File: src/rtl/hmmm_program_loader.sv
// -----------------------------------------------------------------------------
// hmmm_program_loader
//
// Sequences a program download into the hmmm core's RAM over the core's shared
// io bus. The host streams instruction words in over a valid/ready handshake.
// For each word the loader drives two phases on the io bus:
//   1. a pgrm_addr cycle, which loads the MAR with the RAM address;
//   2. a pgrm_data cycle, which writes the word into RAM through the MDR.
// The core is held in reset for the whole session. At the end of the session
// the loader releases the core and pulses done.
//
// State flow: IDLE -> WAIT -> ADDR -> DATA -> (WAIT | FINISH) -> IDLE
//
// Optional feature (compile-time macro HMMM_LOADER_CHECKSUM_EN):
//   defined   : checksum_o accumulates the sum (mod 2^DATA_W) of every word
//               written during DATA. It is cleared on start and holds after
//               the session ends.
//   undefined : checksum_o is tied to zero and no adder is built.
//
// Ports
//   clk_i          core clock; all state changes on its rising edge
//   rst_ni         asynchronous active-low reset
//   start_i        begin a load session (sampled only in IDLE)
//   word_valid_i   host word available
//   word_data_i    host instruction word
//   word_last_i    marks word_data_i as the final program word
//   word_ready_o   loader accepts a word this cycle
//   pgrm_addr_o    io bus carries a RAM address this cycle
//   pgrm_data_o    io bus carries a RAM data word this cycle
//   io_out_o       value driven onto the core io bus
//   io_oe_o        io_out_o is valid (pgrm_addr_o | pgrm_data_o)
//   core_rst_o     active-high hold-in-reset for the core
//   busy_o         session in progress
//   done_o         one-cycle pulse at session end
//   overflow_o     sticky: session ended on address wrap without word_last
//   word_count_o   number of words written in the current/last session
//   checksum_o     running word sum (see optional feature above)
// -----------------------------------------------------------------------------
module hmmm_program_loader #(
  parameter int unsigned        ADDR_W    = 8,
  parameter int unsigned        DATA_W    = 16,
  parameter logic [ADDR_W-1:0]  BASE_ADDR = '0
) (
  input  logic              clk_i,
  input  logic              rst_ni,
  input  logic              start_i,
  input  logic              word_valid_i,
  input  logic [DATA_W-1:0] word_data_i,
  input  logic              word_last_i,
  output logic              word_ready_o,
  output logic              pgrm_addr_o,
  output logic              pgrm_data_o,
  output logic [DATA_W-1:0] io_out_o,
  output logic              io_oe_o,
  output logic              core_rst_o,
  output logic              busy_o,
  output logic              done_o,
  output logic              overflow_o,
  output logic [ADDR_W:0]   word_count_o,
  output logic [DATA_W-1:0] checksum_o
);

  typedef enum logic [2:0] {
    S_IDLE   = 3'd0,
    S_WAIT   = 3'd1,
    S_ADDR   = 3'd2,
    S_DATA   = 3'd3,
    S_FINISH = 3'd4
  } state_e;

  localparam logic [ADDR_W-1:0] ADDR_MAX = '1;
  localparam logic [ADDR_W-1:0] ADDR_ONE = ADDR_W'(1);
  localparam logic [ADDR_W:0]   CNT_ONE  = (ADDR_W+1)'(1);

  state_e              state_q, state_d;
  logic [ADDR_W-1:0]   addr_q, addr_d;
  logic [DATA_W-1:0]   word_q, word_d;
  logic                last_q, last_d;
  logic [ADDR_W:0]     count_q, count_d;
  logic                ovf_q, ovf_d;

  // Output registers. Their next values are decoded from state_d, so every
  // output lines up with the state the FSM is entering.
  logic                ready_q, ready_d;
  logic                paddr_q, paddr_d;
  logic                pdata_q, pdata_d;
  logic [DATA_W-1:0]   io_q, io_d;
  logic                oe_q, oe_d;
  logic                crst_q, crst_d;
  logic                busy_q, busy_d;
  logic                done_q, done_d;

  logic                start_ok;
  logic                accept;
  logic                at_top;

  assign start_ok = (state_q == S_IDLE) && start_i;
  // ready_q is high throughout WAIT, so this is the plain valid & ready handshake.
  assign accept   = (state_q == S_WAIT) && word_valid_i && ready_q;
  assign at_top   = (addr_q == ADDR_MAX);

  // ---------------------------------------------------------------------------
  // Next-state and datapath
  // ---------------------------------------------------------------------------
  always_comb begin
    state_d = state_q;
    addr_d  = addr_q;
    word_d  = word_q;
    last_d  = last_q;
    count_d = count_q;
    ovf_d   = ovf_q;

    unique case (state_q)
      S_IDLE: begin
        // word_valid_i is ignored here. A word offered together with start
        // is picked up one cycle later, in WAIT.
        if (start_i) begin
          state_d = S_WAIT;
          addr_d  = BASE_ADDR;
          count_d = '0;
          ovf_d   = 1'b0;
        end
      end
      S_WAIT: begin
        if (accept) begin
          word_d  = word_data_i;
          last_d  = word_last_i;
          state_d = S_ADDR;
        end
      end
      S_ADDR: begin
        state_d = S_DATA;
      end
      S_DATA: begin
        count_d = count_q + CNT_ONE;
        addr_d  = addr_q + ADDR_ONE;   // wraps modulo 2^ADDR_W
        if (last_q || at_top) begin
          state_d = S_FINISH;
        end else begin
          state_d = S_WAIT;
        end
        // Ran out of address space before the host marked the last word.
        if (at_top && !last_q) begin
          ovf_d = 1'b1;
        end
      end
      S_FINISH: begin
        state_d = S_IDLE;
      end
      default: begin
        state_d = S_IDLE;
      end
    endcase

    // Registered outputs, decoded from the state being entered.
    ready_d = (state_d == S_WAIT);
    paddr_d = (state_d == S_ADDR);
    pdata_d = (state_d == S_DATA);
    oe_d    = paddr_d | pdata_d;
    busy_d  = (state_d != S_IDLE);
    crst_d  = (state_d != S_IDLE);
    done_d  = (state_d == S_FINISH);

    io_d = '0;
    if (paddr_d) begin
      io_d = DATA_W'(addr_q);
    end else if (pdata_d) begin
      io_d = word_q;
    end
  end

  // ---------------------------------------------------------------------------
  // State and output registers
  // ---------------------------------------------------------------------------
  always_ff @(posedge clk_i or negedge rst_ni) begin
    if (!rst_ni) begin
      state_q <= S_IDLE;
      addr_q  <= BASE_ADDR;
      word_q  <= '0;
      last_q  <= 1'b0;
      count_q <= '0;
      ovf_q   <= 1'b0;
      ready_q <= 1'b0;
      paddr_q <= 1'b0;
      pdata_q <= 1'b0;
      io_q    <= '0;
      oe_q    <= 1'b0;
      crst_q  <= 1'b0;
      busy_q  <= 1'b0;
      done_q  <= 1'b0;
    end else begin
      state_q <= state_d;
      addr_q  <= addr_d;
      word_q  <= word_d;
      last_q  <= last_d;
      count_q <= count_d;
      ovf_q   <= ovf_d;
      ready_q <= ready_d;
      paddr_q <= paddr_d;
      pdata_q <= pdata_d;
      io_q    <= io_d;
      oe_q    <= oe_d;
      crst_q  <= crst_d;
      busy_q  <= busy_d;
      done_q  <= done_d;
    end
  end

  // ---------------------------------------------------------------------------
  // Optional checksum
  // ---------------------------------------------------------------------------
`ifdef HMMM_LOADER_CHECKSUM_EN
  logic [DATA_W-1:0] csum_q, csum_d;

  always_comb begin
    csum_d = csum_q;
    if (start_ok) begin
      csum_d = '0;
    end else if (state_q == S_DATA) begin
      csum_d = csum_q + word_q;
    end
  end

  always_ff @(posedge clk_i or negedge rst_ni) begin
    if (!rst_ni) begin
      csum_q <= '0;
    end else begin
      csum_q <= csum_d;
    end
  end

  assign checksum_o = csum_q;
`else
  assign checksum_o = '0;
`endif

  assign word_ready_o = ready_q;
  assign pgrm_addr_o  = paddr_q;
  assign pgrm_data_o  = pdata_q;
  assign io_out_o     = io_q;
  assign io_oe_o      = oe_q;
  assign core_rst_o   = crst_q;
  assign busy_o       = busy_q;
  assign done_o       = done_q;
  assign overflow_o   = ovf_q;
  assign word_count_o = count_q;

endmodule
File: config.mk
export PLATFORM = ihp-sg13g2
export DESIGN_NAME = hmmm_program_loader
export DESIGN_NICKNAME = d
export VERILOG_FILES = /design/src/rtl/hmmm_program_loader.sv
export SDC_FILE = /design/constraint.sdc
export NUM_CORES = 1
export LEC_CHECK = 0
export BUFFER_PORTS_ARGS = -buffer_cell sg13g2_buf_2
export CAP_MARGIN = 20
export CORE_ASPECT_RATIO = 0.75
export CORE_MARGIN = 20
export CORE_UTILIZATION = 48
export DETAILED_ROUTE_END_ITERATION = 12
export PLACE_DENSITY = 0.82
export SLEW_MARGIN = 20
export SYNTH_ARGS = -nofsm -noshare
export SYNTH_HDL_FRONTEND = slang
export SYNTH_SLANG_ARGS = --single-unit
export TNS_END_PERCENT = 50
File: constraint.sdc
create_clock -name clk_i -period 0.92 [get_ports clk_i]
set_input_delay 0.092 -clock clk_i [delete_from_list [all_inputs] [get_ports clk_i]]
set_output_delay 0.092 -clock clk_i [all_outputs]
set_load 0.005 [all_outputs]
**Word-level counts from Yosys, hierarchy flattened**

Cells that the tools add are included.

- Word-level logic and storage cells: 50
- Bits of input ports: 21
- Output and inout port bits: 49
- Flip-flop bits (word level): 60

- Bitwise gates (word level): 1
- Multiplexer cells: 13
- Eq/ne operators: 10
- Reductions and logical operators: 11
- $add $sub $neg: 2

Operator list:

| cell | count |
|---|---|
| 2-to-1 mux 16 bit | 2 |
| one-hot mux 9 bit (2 select lines) | 1 |
| one-hot mux 8 bit (2 select lines) | 1 |
| == test 3 x 2 -> 1 bit (second input constant) | 4 |
| one-hot mux 3 bit (4 select lines) | 1 |
| adder 9 x 1 -> 9 bit (second input constant) | 1 |
| 2-to-1 mux 3 bit | 3 |
| 2-to-1 mux 9 bit | 1 |
| adder 8 x 1 -> 8 bit (second input constant) | 1 |
| == test 8 bit (second input constant) | 1 |
| 2-to-1 mux 8 bit | 1 |
| == test 3 x 1 -> 1 bit (second input constant) | 2 |
| inequality test 2 bit (second input constant) | 2 |
| AND reduction 2 bit | 2 |
| == test 3 bit (second input constant) | 1 |
| logical AND 1 bit | 3 |
| logical NOT 3 bit | 1 |
| AND reduction 3 bit | 1 |
| nonzero test 3 bit | 1 |
| 2-to-1 mux 1 bit | 2 |
| one-hot mux 1 bit (2 select lines) | 1 |
| nonzero test 2 bit | 1 |
| logical NOT 1 bit | 1 |
| logical OR 1 bit | 1 |
| OR 1 bit | 1 |

**Depth between registers and ports, before layout**

Gate-level depths: netlist (run 1).

- Depth in word-level cells: 8
- Mapped depth: 6

**Least setup slack after synthesis (run 1)**

Ideal clock, no wire load.

- Path kind: reg2reg
- From: reg count_q[0], in the netlist word_count_o[0]
- To: reg count_q[8], in the netlist word_count_o[8]
- Cell stages (with the launch flop): 5
- Data arrival time: 0.872 ns
- Library setup time: 0.118 ns
- Data required time: 0.802 ns
- Setup slack: -0.070 ns
- Path buffers: 0
- Cell sequence: dfrbpq_1 and4_2 and3_1 nand4_1 mux2_1

- Longest elaborated chain between the ends: 2

Ends and longest elaborated chain:

| what | RTL line | source |
|---|---|---|
| start, declared | 79 | `logic [ADDR_W:0] count_q, count_d;` |
| start signal, assigned | 196 | `count_q <= count_d;` |
| adder 9 x 1 -> 9 bit | 135 | `count_d = count_q + CNT_ONE;` |
| one-hot mux 9 bit (2 select lines) | 113 | `unique case (state_q)` |

No other way between the ends.
A chain may end at the register's enable or synchronous reset.

**Final worst setup path (run 1)**

- From: reg state_q[0]
- To: reg word_q[10]

- Longest elaborated chain between the ends: 4

Ends and longest elaborated chain:

| what | RTL line | source |
|---|---|---|
| start, declared | 75 | `state_e state_q, state_d;` |
| start signal, assigned | 192 | `state_q <= state_d;` |
| == test 3 x 1 -> 1 bit (*) | 99, 113 |  |
| logical AND 1 bit (2 in a row) | 99 | `assign accept = (state_q == S_WAIT) && word_valid_i && ready_q;` |
| AND reduction 2 bit (no line) (*) | - |  |
| end signal, assigned | 194 | `word_q <= word_d;` |
| end, declared | 77 | `logic [DATA_W-1:0] word_q, word_d;` |

Every way passes the cells marked *; elsewhere a longest branch is shown, timed or not.

==> impl_metrics.ini, run 1 <==
[run_status]
outcome = finished, violations left
violations = fanout limit, setup timing

[critical_path]
cp.required_ns = 1.12
cp_slowest_cell = dfrbpq_2
critPathArrivalTime_ns = 1.21
critical_path.max_stage_delay_ns = 0.18
cp_top_family = simple AND/OR/NAND/NOR gates
critPathKind = register to register
crit_path_cell_trace = nor2b_2 > nand3_1 > nor2_2 > buf_1 > buf_8 > mux2_1
cp_max_fo = 7
cp-start-kind = register
worst-path-buf-inv = 2
endpoint_kind = register

[route]
wire_per_inst_um = 25.68
wl_metal2_mm = 5.731
drc_errors = 0
routed_wl_mm = 9.706
route.vias.total = 2056
viasPerCell = 5.439
dr_wl_metal3_mm = 3.752
first_iter_violations = 84
ant_nets = 0
wl_metal4_um = 222
drtPass1Iterations = 4

[logic_synthesis]
synth_common_cells = 58 x dfrbpq_1, 19 x and2_1, 18 x a21oi_1, 18 x buf_1, 18 x mux2_1
yosysTopAreaCell = dfrbpq_1
synth_top_area_share_pct = 61.32
synthFlopType = dfrbpq_1
synth_seq_cells = 58
syn_avg_cell_area_um2 = 20.50
syn_inst = 226
synth_area_um2 = 4634
synth_most_common_cell = dfrbpq_1
synth_cell_type_count = 27
yosysWarnings = 1
synth_area_leaders = dfrbpq_1 61%, mux2_1 7.0%, and2_1 3.7%
seq_area_frac_synth_pct = 61.32

[final_layout]
multi_input_area_um2 = 1508
final_cell_area_um2 = 6450
stdcell_count = 378
final.fill_count = 375
regArea_um2 = 2849
drive_gt1_share_pct = 30.69
final_nets = 388
antenna_cells = 0
area_growth_pct = 39.19

[floorplanning]
die_width_um = 153.5
die_h_um = 125.1
start_util_pct = 51.53
ios = 70
core_area_um2 = 8992
core.rowCount = 21
taps = 0
dieArea_um2 = 19200

[place]
pre_cts_slack_ns = -0.08980
dpl.hpwl_mm = 6.628
gp_congestion = 0.4998
io_buffers = 53
placed_area_um2 = 5445
place_inst = 315

[timing]
fin_crit_ns = 1.011
drv_fanout = 1
final-setup-viol-count = 35
drv_slew = 0
fin_ws_ns = -0.09131
skew_ns = 0.006079
hold_viol_final = 0
slew_headroom_pct = 90.54
worst_pin_slew_ns = 0.2371
rsz0062_at_grt = true
finalSetupTns_ns = -1.547
post-route-period-util_pct = 109.9
timing.fmax_mhz = 988.8

[grt]
grt_usage_pct = 6.837
grt.overflow.total = 0
antenna_found_initial = 0
first_global_vias = 2147
grt_pass1_wl_mm = 14.39
grt_max_degree = 17

[clock_tree]
root_buffer = buf_4
cts_inserted_buffers = 17
h-tree-depth = 4
ctsLongestPathBuffers = 2
cts.sinks = 58
tritoncts = built
clkTransAtPathRegs_ns = 0.03
worstSkewPairLatency_ns = 0.33

[power_and_ir_drop]
power_leakage_uw = 0.2170
power_density_nw_per_um2 = 1364
p_total_uw = 8797
vdd_drop_max_v = 0.01744

[hold_path]
holdCritPathClass = primary input to register

[run]
drv_cap = 0
worst reg2reg max path, stage by stage (launching register included):
cell,delay [ns]
dfrbpq_2,0.18
nor2b_2,0.11
nand3_1,0.12
nor2_2,0.11
buf_1,0.11
buf_8,0.09
mux2_1,0.17
where the power goes:
group,internal [µW],switching (µW)
combinational,1080,832
sequential,4440,267
clock,1410,769
total,6930,1870
cells by family (layout without fill, tap and decap cells):
group                     Yosys count  count (layout)  synth area share (%)
muxes                              18              18                 7.048
other                               1              16                0.1566
DFF                                58              58                 61.32
buffers and inverters              33             170                 7.048
xor gates and xnor gates            2               2                0.6265
AOI/OAI and AO/OA                  48              48                 10.49
and+or+nand+nor                    66              66                 13.31
per-stage QoR:
stage          hold WS (ns)  util (%)
6_report            0.08090     71.73
5_1_grt             0.07077     71.73
4_1_cts           0.0009636     70.44
3_5_place_dp         0.2659     60.55
3_3_place_gp         0.2652     60.39
2_1_floorplan        0.1890         -
final cells by class:
class / instances / area share, %
Sequential cell: 58 / 44.16
Multi-Input combinational cell: 134 / 23.38
Timing Repair Buffer: 135 / 22.87
Clock buffer: 24 / 6.864
Tie cell: 16 / 1.800
Clock inverter: 6 / 0.5063
Inverter: 5 / 0.4219
repair_timing:
item,CTS,global route
pin swaps,7,5
endpoints found under the hold margin,18,2
setup endpoints to repair,31,52
setup buffers,9,6
resized for setup,9,19
hold buffers,18,1
sequential cells by signal, indices dropped and copies added (netlist names), 2 cells and up:
register      count
state_q           2
io_out_o         16
word_count_o      9
word_q           16
addr_q            8
layout by cell type, fill, tap and decap left out, types with 2 or more instances in the layout:
cell	synthesis	final
and3_1	2	2
nand3b_1	5	5
or2_1	2	2
buf_8	5	22
buf_16	0	2
dfrbpq_1	58	54
and2_2	0	2
nand2_1	10	10
tielo	1	16
buf_2	4	70
nor2_2	1	5
buf_4	1	4
mux2_1	18	18
a21oi_2	0	3
nand4_1	5	5
a21o_1	13	13
o21ai_1	15	15
and2_1	19	17
dfrbpq_2	0	4
nor2b_2	0	2
inv_1	5	11
xor2_1	2	2
dlygate4sd3_1	0	19
nand3_1	7	7
nor2_1	7	3
buf_1	18	42
a21oi_1	18	15
a22oi_1	2	2
metal layers:
metal   GRT usage [%]  vias up  part of all wire, %
Metal1              -     1087                    -
Metal2          18.52      932                   59
Metal3          9.920       37                   39
Metal4              0        0                  2.3
Metal5              0        -                    0
final timing paths:
path,startpoint,to,cells after the start,slack [ns]
min in group asynchronous,rst_ni,addr_q[3],2,0.09
setup / recovery,state_q[0],word_q[10],6,-0.09
setup reg to reg,state_q[0],word_q[10],6,-0.09
hold / removal,word_valid_i,state_q[1],4,0.08
max in group asynchronous,rst_ni,state_q[1],5,0.27
hold reg to reg,word_q[13],io_out_o[13],1,0.27
Note: power is estimated with default switching activity, not from simulation.
==> inputs of run 2 (changes only) <==
Settings changed: CORE_MARGIN 20 to 25, PLACE_DENSITY 0.82 to 0.78.
==> run 2 against run 1 <==
Net effect:
- the flow still finishes with violations (fanout limit, setup timing)
- global-route usage decreased by 0.69 points
- final cell count decreased by 0.79%
- critical path depth unchanged
- via count increased by 2.5%
- design area decreased by 0.17%
- sequential share of layout area increased by 0.10 points
- clock skew decreased by 0.0023 ns
- register-to-register slack about the same
- sequential power about the same
- hold slack improved by 0.071 ns
- largest cell class unchanged
- highest routed layer unchanged
==> impl_metrics.ini, run 2 (synthesis results as in run 1) <==
[timing]
slew_headroom_pct = 89.47
drv_fanout = 1
fin_crit_ns = 1.005
worst_pin_slew_ns = 0.2641
post-route-period-util_pct = 109.2
skew_ns = 0.003828
timing.fmax_mhz = 995.5
final-setup-viol-count = 35
fin_ws_ns = -0.08454
drv_slew = 0
hold_viol_final = 0
rsz0062_at_grt = true

[final_layout]
layout_common_cells = 65 x buf_2, 53 x dfrbpq_1, 43 x buf_1
final_common_cell = buf_2
final_nets = 384
final_core_util_pct = 68.65
final_cell_area_um2 = 6439
drive_gt1_share_pct = 29.60
area_growth_pct = 38.96
antenna_cells = 0

[floorplanning]
ios = 70
core.rowCount = 22
start_util_pct = 49.40
die_h_um = 135.1
core_area_um2 = 9380
dieArea_um2 = 22080
taps = 0
die_width_um = 163.5

[clock_tree]
ctsLongestPathBuffers = 2
clkTransAtPathRegs_ns = 0.03
tritoncts = built
worstSkewPairLatency_ns = 0.33
root_buffer = buf_4
cts_inserted_buffers = 17
h-tree-depth = 4
cts.sinks = 58

[critical_path]
cp_slowest_cell = a22oi_1
crit_path_cell_trace = buf_2 > nor2_2 > a22oi_1 > buf_4 > o21ai_1 > o21ai_1
critPathKind = register to register
worst-path-buf-inv = 2
endpoint_kind = register
critPathArrivalTime_ns = 1.21
cp.required_ns = 1.12
cp_max_fo = 7
critical_path.max_stage_delay_ns = 0.22
cp_top_family = compound AO/OA/AOI/OAI gates
cp-start-kind = register
crit_top_cell = o21ai_1

[grt]
first_global_vias = 2134
grt_pass1_wl_mm = 14.62
grt_max_degree = 17
grt_usage_pct = 6.146
grt.overflow.total = 0
antenna_found_initial = 0

[place]
placed_area_um2 = 5456
dpl.hpwl_mm = 6.644
gp_congestion = 0.5221
io_buffers = 53

[power_and_ir_drop]
p_int_uw = 6957
seqPwrFrac_pct = 53.2
comb_power_share_pct = 22.0
vdd_drop_max_v = 0.01149
sw_frac_of_total_pct = 21.20
p_switching_uw = 1872
power_frac_clock_pct = 24.9
p_total_uw = 8829
power_density_nw_per_um2 = 1371
power_leakage_uw = 0.2438

[route]
ant_nets = 0
route.vias.total = 2107
drtPass1Iterations = 4
viasPerCell = 5.619
wire_per_inst_um = 26.09
drc_errors = 0
routed_wl_mm = 9.782
first_iter_violations = 127

[hold_path]
holdCritPathClass = primary input to register

[run_status]
outcome = finished, violations left
violations = fanout limit, setup timing

[run]
drv_cap = 0
[run 2: power groups by stage]
| stage | Clock, µW | Sequential (µW) | Combinational (µW) |
|---|---|---|---|
| finish | 2200 | 4690 | 1940 |
| global route | 2340 | 4750 | 2110 |
| CTS | 2230 | 4690 | 1800 |
| detailed placement | 0 | 4720 | 1630 |
| global placement | 0 | 4700 | 1590 |
| floorplan | 0 | 4720 | 967 |
[run 2: metrics by stage]
step,cells,worst slack [ns],TNS (ns),hold WS [ns]
after floorplan,241,-0.01063,-0.1097,0.1890
after global placement,315,-0.02308,-0.1095,0.2655
after detailed placement,315,-0.07312,-0.7584,0.2652
after CTS,375,-0.03350,-0.3697,0.1343
after global routing,375,-0.1602,-3.741,0.1426
final,375,-0.08454,-1.477,0.1518
[run 2: area by class of cell]
class,count,area (µm²)
clock buffers,25,450.0
clock inverters,6,32.66
fillers,406,2941
inverters,5,27.22
multi-input cells,134,1497
flip-flops and latches,58,2850
tie cells,16,116.1
repair buffers,131,1466
[run 2: what timing repair did]
| action | in CTS | in global routing |
|---|---|---|
| setup buffers | 10 | 2 |
| hold buffers | 19 | 0 |
| endpoints found under the hold margin | 20 | 0 |
| pin swaps | 5 | 7 |
| endpoints found under the setup margin | 36 | 52 |
| resized for setup | 6 | 15 |
[run 2: path summary, 6_finish.rpt]
path                              start          end  slack [ns]  depth (start not counted)
max                          state_q[0]    addr_q[6]       -0.08                          6
max reg2reg                  state_q[0]    addr_q[6]       -0.08                          6
min reg2reg                   word_q[8]  io_out_o[8]        0.28                          1
min in group asynchronous        rst_ni  io_out_o[1]        0.33                          2
min                        word_valid_i  pgrm_addr_o        0.15                          5
max in group asynchronous        rst_ni  io_out_o[8]        0.23                          4
[run 2: worst register-to-register path, stage by stage, from the launching register on]
cell and delay, ns:
dfrbpq_2 0.19, buf_2 0.10, nor2_2 0.04, a22oi_1 0.22
buf_4 0.20, o21ai_1 0.08, o21ai_1 0.05
[run 2: routing by layer]
metal   track usage (%)  vias up  routed length, µm
Metal2            16.47      965               5624
Metal4                0        0                228
Metal3            9.024       58               3929
Metal1                -     1084                  -
Metal5                0        -                  0
==> inputs of run 3 (changes only) <==
Settings changed: CORE_UTILIZATION 48 to 49, CTS_BUF_LIST set to sg13g2_buf_4, PLACE_DENSITY 0.78 to 0.79.
==> run 3 against run 2 <==
Net effect:
- the flow still finishes with violations (fanout limit, setup timing)
- count of clock-buffer cells in the layout decreased by 8
- first-iteration DRC count increased by 5.5%
- maximum frequency decreased by 2.0%
- power decreased by 11%
- core utilization increased by 0.41 points
- clock skew increased by 0.0064 ns
- largest power group unchanged
==> impl_metrics.ini, run 3 (synthesis results as in run 1) <==
[timing]
rsz0062_at_grt = true
worst_pin_slew_ns = 0.2468
drv_slew = 0
fin_crit_ns = 1.025
slew_headroom_pct = 90.16
post-route-period-util_pct = 111.4
timing.fmax_mhz = 975.7
final-setup-viol-count = 35
holdWs_ns = 0.04177
fin_ws_ns = -0.1049
drv_fanout = 1
hold_viol_final = 0
skew_ns = 0.01023

[clock_tree]
clkTransAtPathRegs_ns = 0.04
cts_inserted_buffers = 17
worstSkewPairLatency_ns = 0.28
h-tree-depth = 4
cts.sinks = 58
tritoncts = built
root_buffer = buf_4
ctsLongestPathBuffers = 2

[route]
wire_per_inst_um = 26.52
drtPass1Iterations = 4
first_iter_violations = 134
dr_wl_metal3_mm = 3.887
routed_wl_mm = 9.812
viasPerCell = 5.541
ant_nets = 0
wl_metal4_um = 313
route.vias.total = 2050
drc_errors = 0
wl_metal2_mm = 5.611

[power_and_ir_drop]
power_density_nw_per_um2 = 1281
vdd_drop_max_v = 0.01296
power_leakage_uw = 0.2214

[grt]
antenna_found_initial = 0
grt.overflow.total = 0
grt_pass1_wl_mm = 14.74
first_global_vias = 2146
grt_usage_pct = 6.274
grt_max_degree = 17

[critical_path]
cp-start-kind = register
cp_max_fo = 5
endpoint_kind = register
path_depth = 6
crit_path_cell_trace = nor2b_2 > nand3_1 > nor2_2 > buf_8 > buf_2 > mux2_1
critPathArrivalTime_ns = 1.19
worst-path-buf-inv = 2
critical_path.max_stage_delay_ns = 0.19
cp.required_ns = 1.09
rr_worst_depth = 6
cp_slowest_cell = dfrbpq_2
cp_top_family = simple AND/OR/NAND/NOR gates
critPathKind = register to register

[final_layout]
antenna_cells = 0
final_nets = 378
stdcell_count = 370
drive_gt1_share_pct = 29.73
final_common_cell = buf_2
layout_common_cells = 66 x buf_2, 53 x dfrbpq_1, 33 x buf_1
final.fill_count = 384
area_growth_pct = 32.30

[floorplanning]
die_width_um = 162.3
core_area_um2 = 8878
taps = 0
start_util_pct = 52.20
dieArea_um2 = 21780
core.rowCount = 21
ios = 70
die_h_um = 134.2

[run]
drv_cap = 0

[place]
dpl.hpwl_mm = 6.789
place_inst = 315
gp_congestion = 0.5117
io_buffers = 53

[run_status]
outcome = finished, violations left
violations = fanout limit, setup timing

[hold_path]
hold_depth = 2
holdCritPathClass = primary input to register
-- run 3: cell types whose count changed in the layout (fill, tap and decap cells not counted), moves of 2 or more --
cell,previous run,this run
inv_1,11,20
dlygate4sd3_1,19,17
nor2_1,4,2
buf_4,5,19
buf_8,21,7
buf_16,3,0
nor2_2,4,6
buf_1,43,33
-- run 3: routing by layer --
metal | vias to the layer above | part of all wire (%) | GRT usage (%)
Metal3 | 48 | 40 | 8.758
Metal2 | 937 | 57 | 17.37
Metal5 | - | 0 | 0
Metal1 | 1065 | - | -
Metal4 | 0 | 3.2 | 0.04216
-- run 3: worst paths after layout --
path                            startpoint              end  slack, ns
setup / recovery                state_q[0]        word_q[7]      -0.10
hold / removal             word_data_i[12]       word_q[12]       0.04
setup reg to reg                state_q[0]        word_q[7]      -0.10
hold reg to reg                  word_q[8]      io_out_o[8]       0.27
max in group asynchronous           rst_ni  word_count_o[8]       0.55
min in group asynchronous           rst_ni       word_q[11]       0.14
-- run 3: cell type report --
class	instances	area, µm²	share of cell area [%]
flip-flops and latches	58	2850	46.49
clock buffers	17	246.8	4.025
inverters	5	27.22	0.4439
multi-input cells	134	1499	24.45
repair buffers	125	1310	21.37
tie cells	16	116.1	1.894
clock inverters	15	81.65	1.332
-- run 3: through the flow --
| stage | area (µm²) | utilization [%] | power [µW] | setup TNS [ns] | setup WS [ns] |
|---|---|---|---|---|---|
| after floorplan | 4779 | - | 5687 | -0.1097 | -0.01063 |
| after global placement | 5360 | 60.37 | 6181 | -0.5997 | -0.04452 |
| after detailed placement | 5360 | 60.37 | 6247 | -1.167 | -0.06086 |
| after CTS | 6107 | 68.79 | 7792 | -0.1896 | -0.02730 |
| after global routing | 6131 | 69.06 | 8233 | -4.092 | -0.1466 |
| final | 6131 | 69.06 | 7851 | -2.023 | -0.1049 |
-- run 3: report_power, final --
| part | internal [µW] | switching [µW] |
|---|---|---|
| clock network | 720 | 662 |
| registers | 4430 | 253 |
| logic | 972 | 811 |
-- run 3: repair_timing --
| action | CTS | global route |
|---|---|---|
| endpoints found under the hold margin | 17 | 0 |
| setup buffers | 8 | 1 |
| endpoints found under the setup margin | 42 | 47 |
| hold buffers | 17 | 0 |
| gates resized for setup | 17 | 8 |
| pin swaps | 5 | 6 |
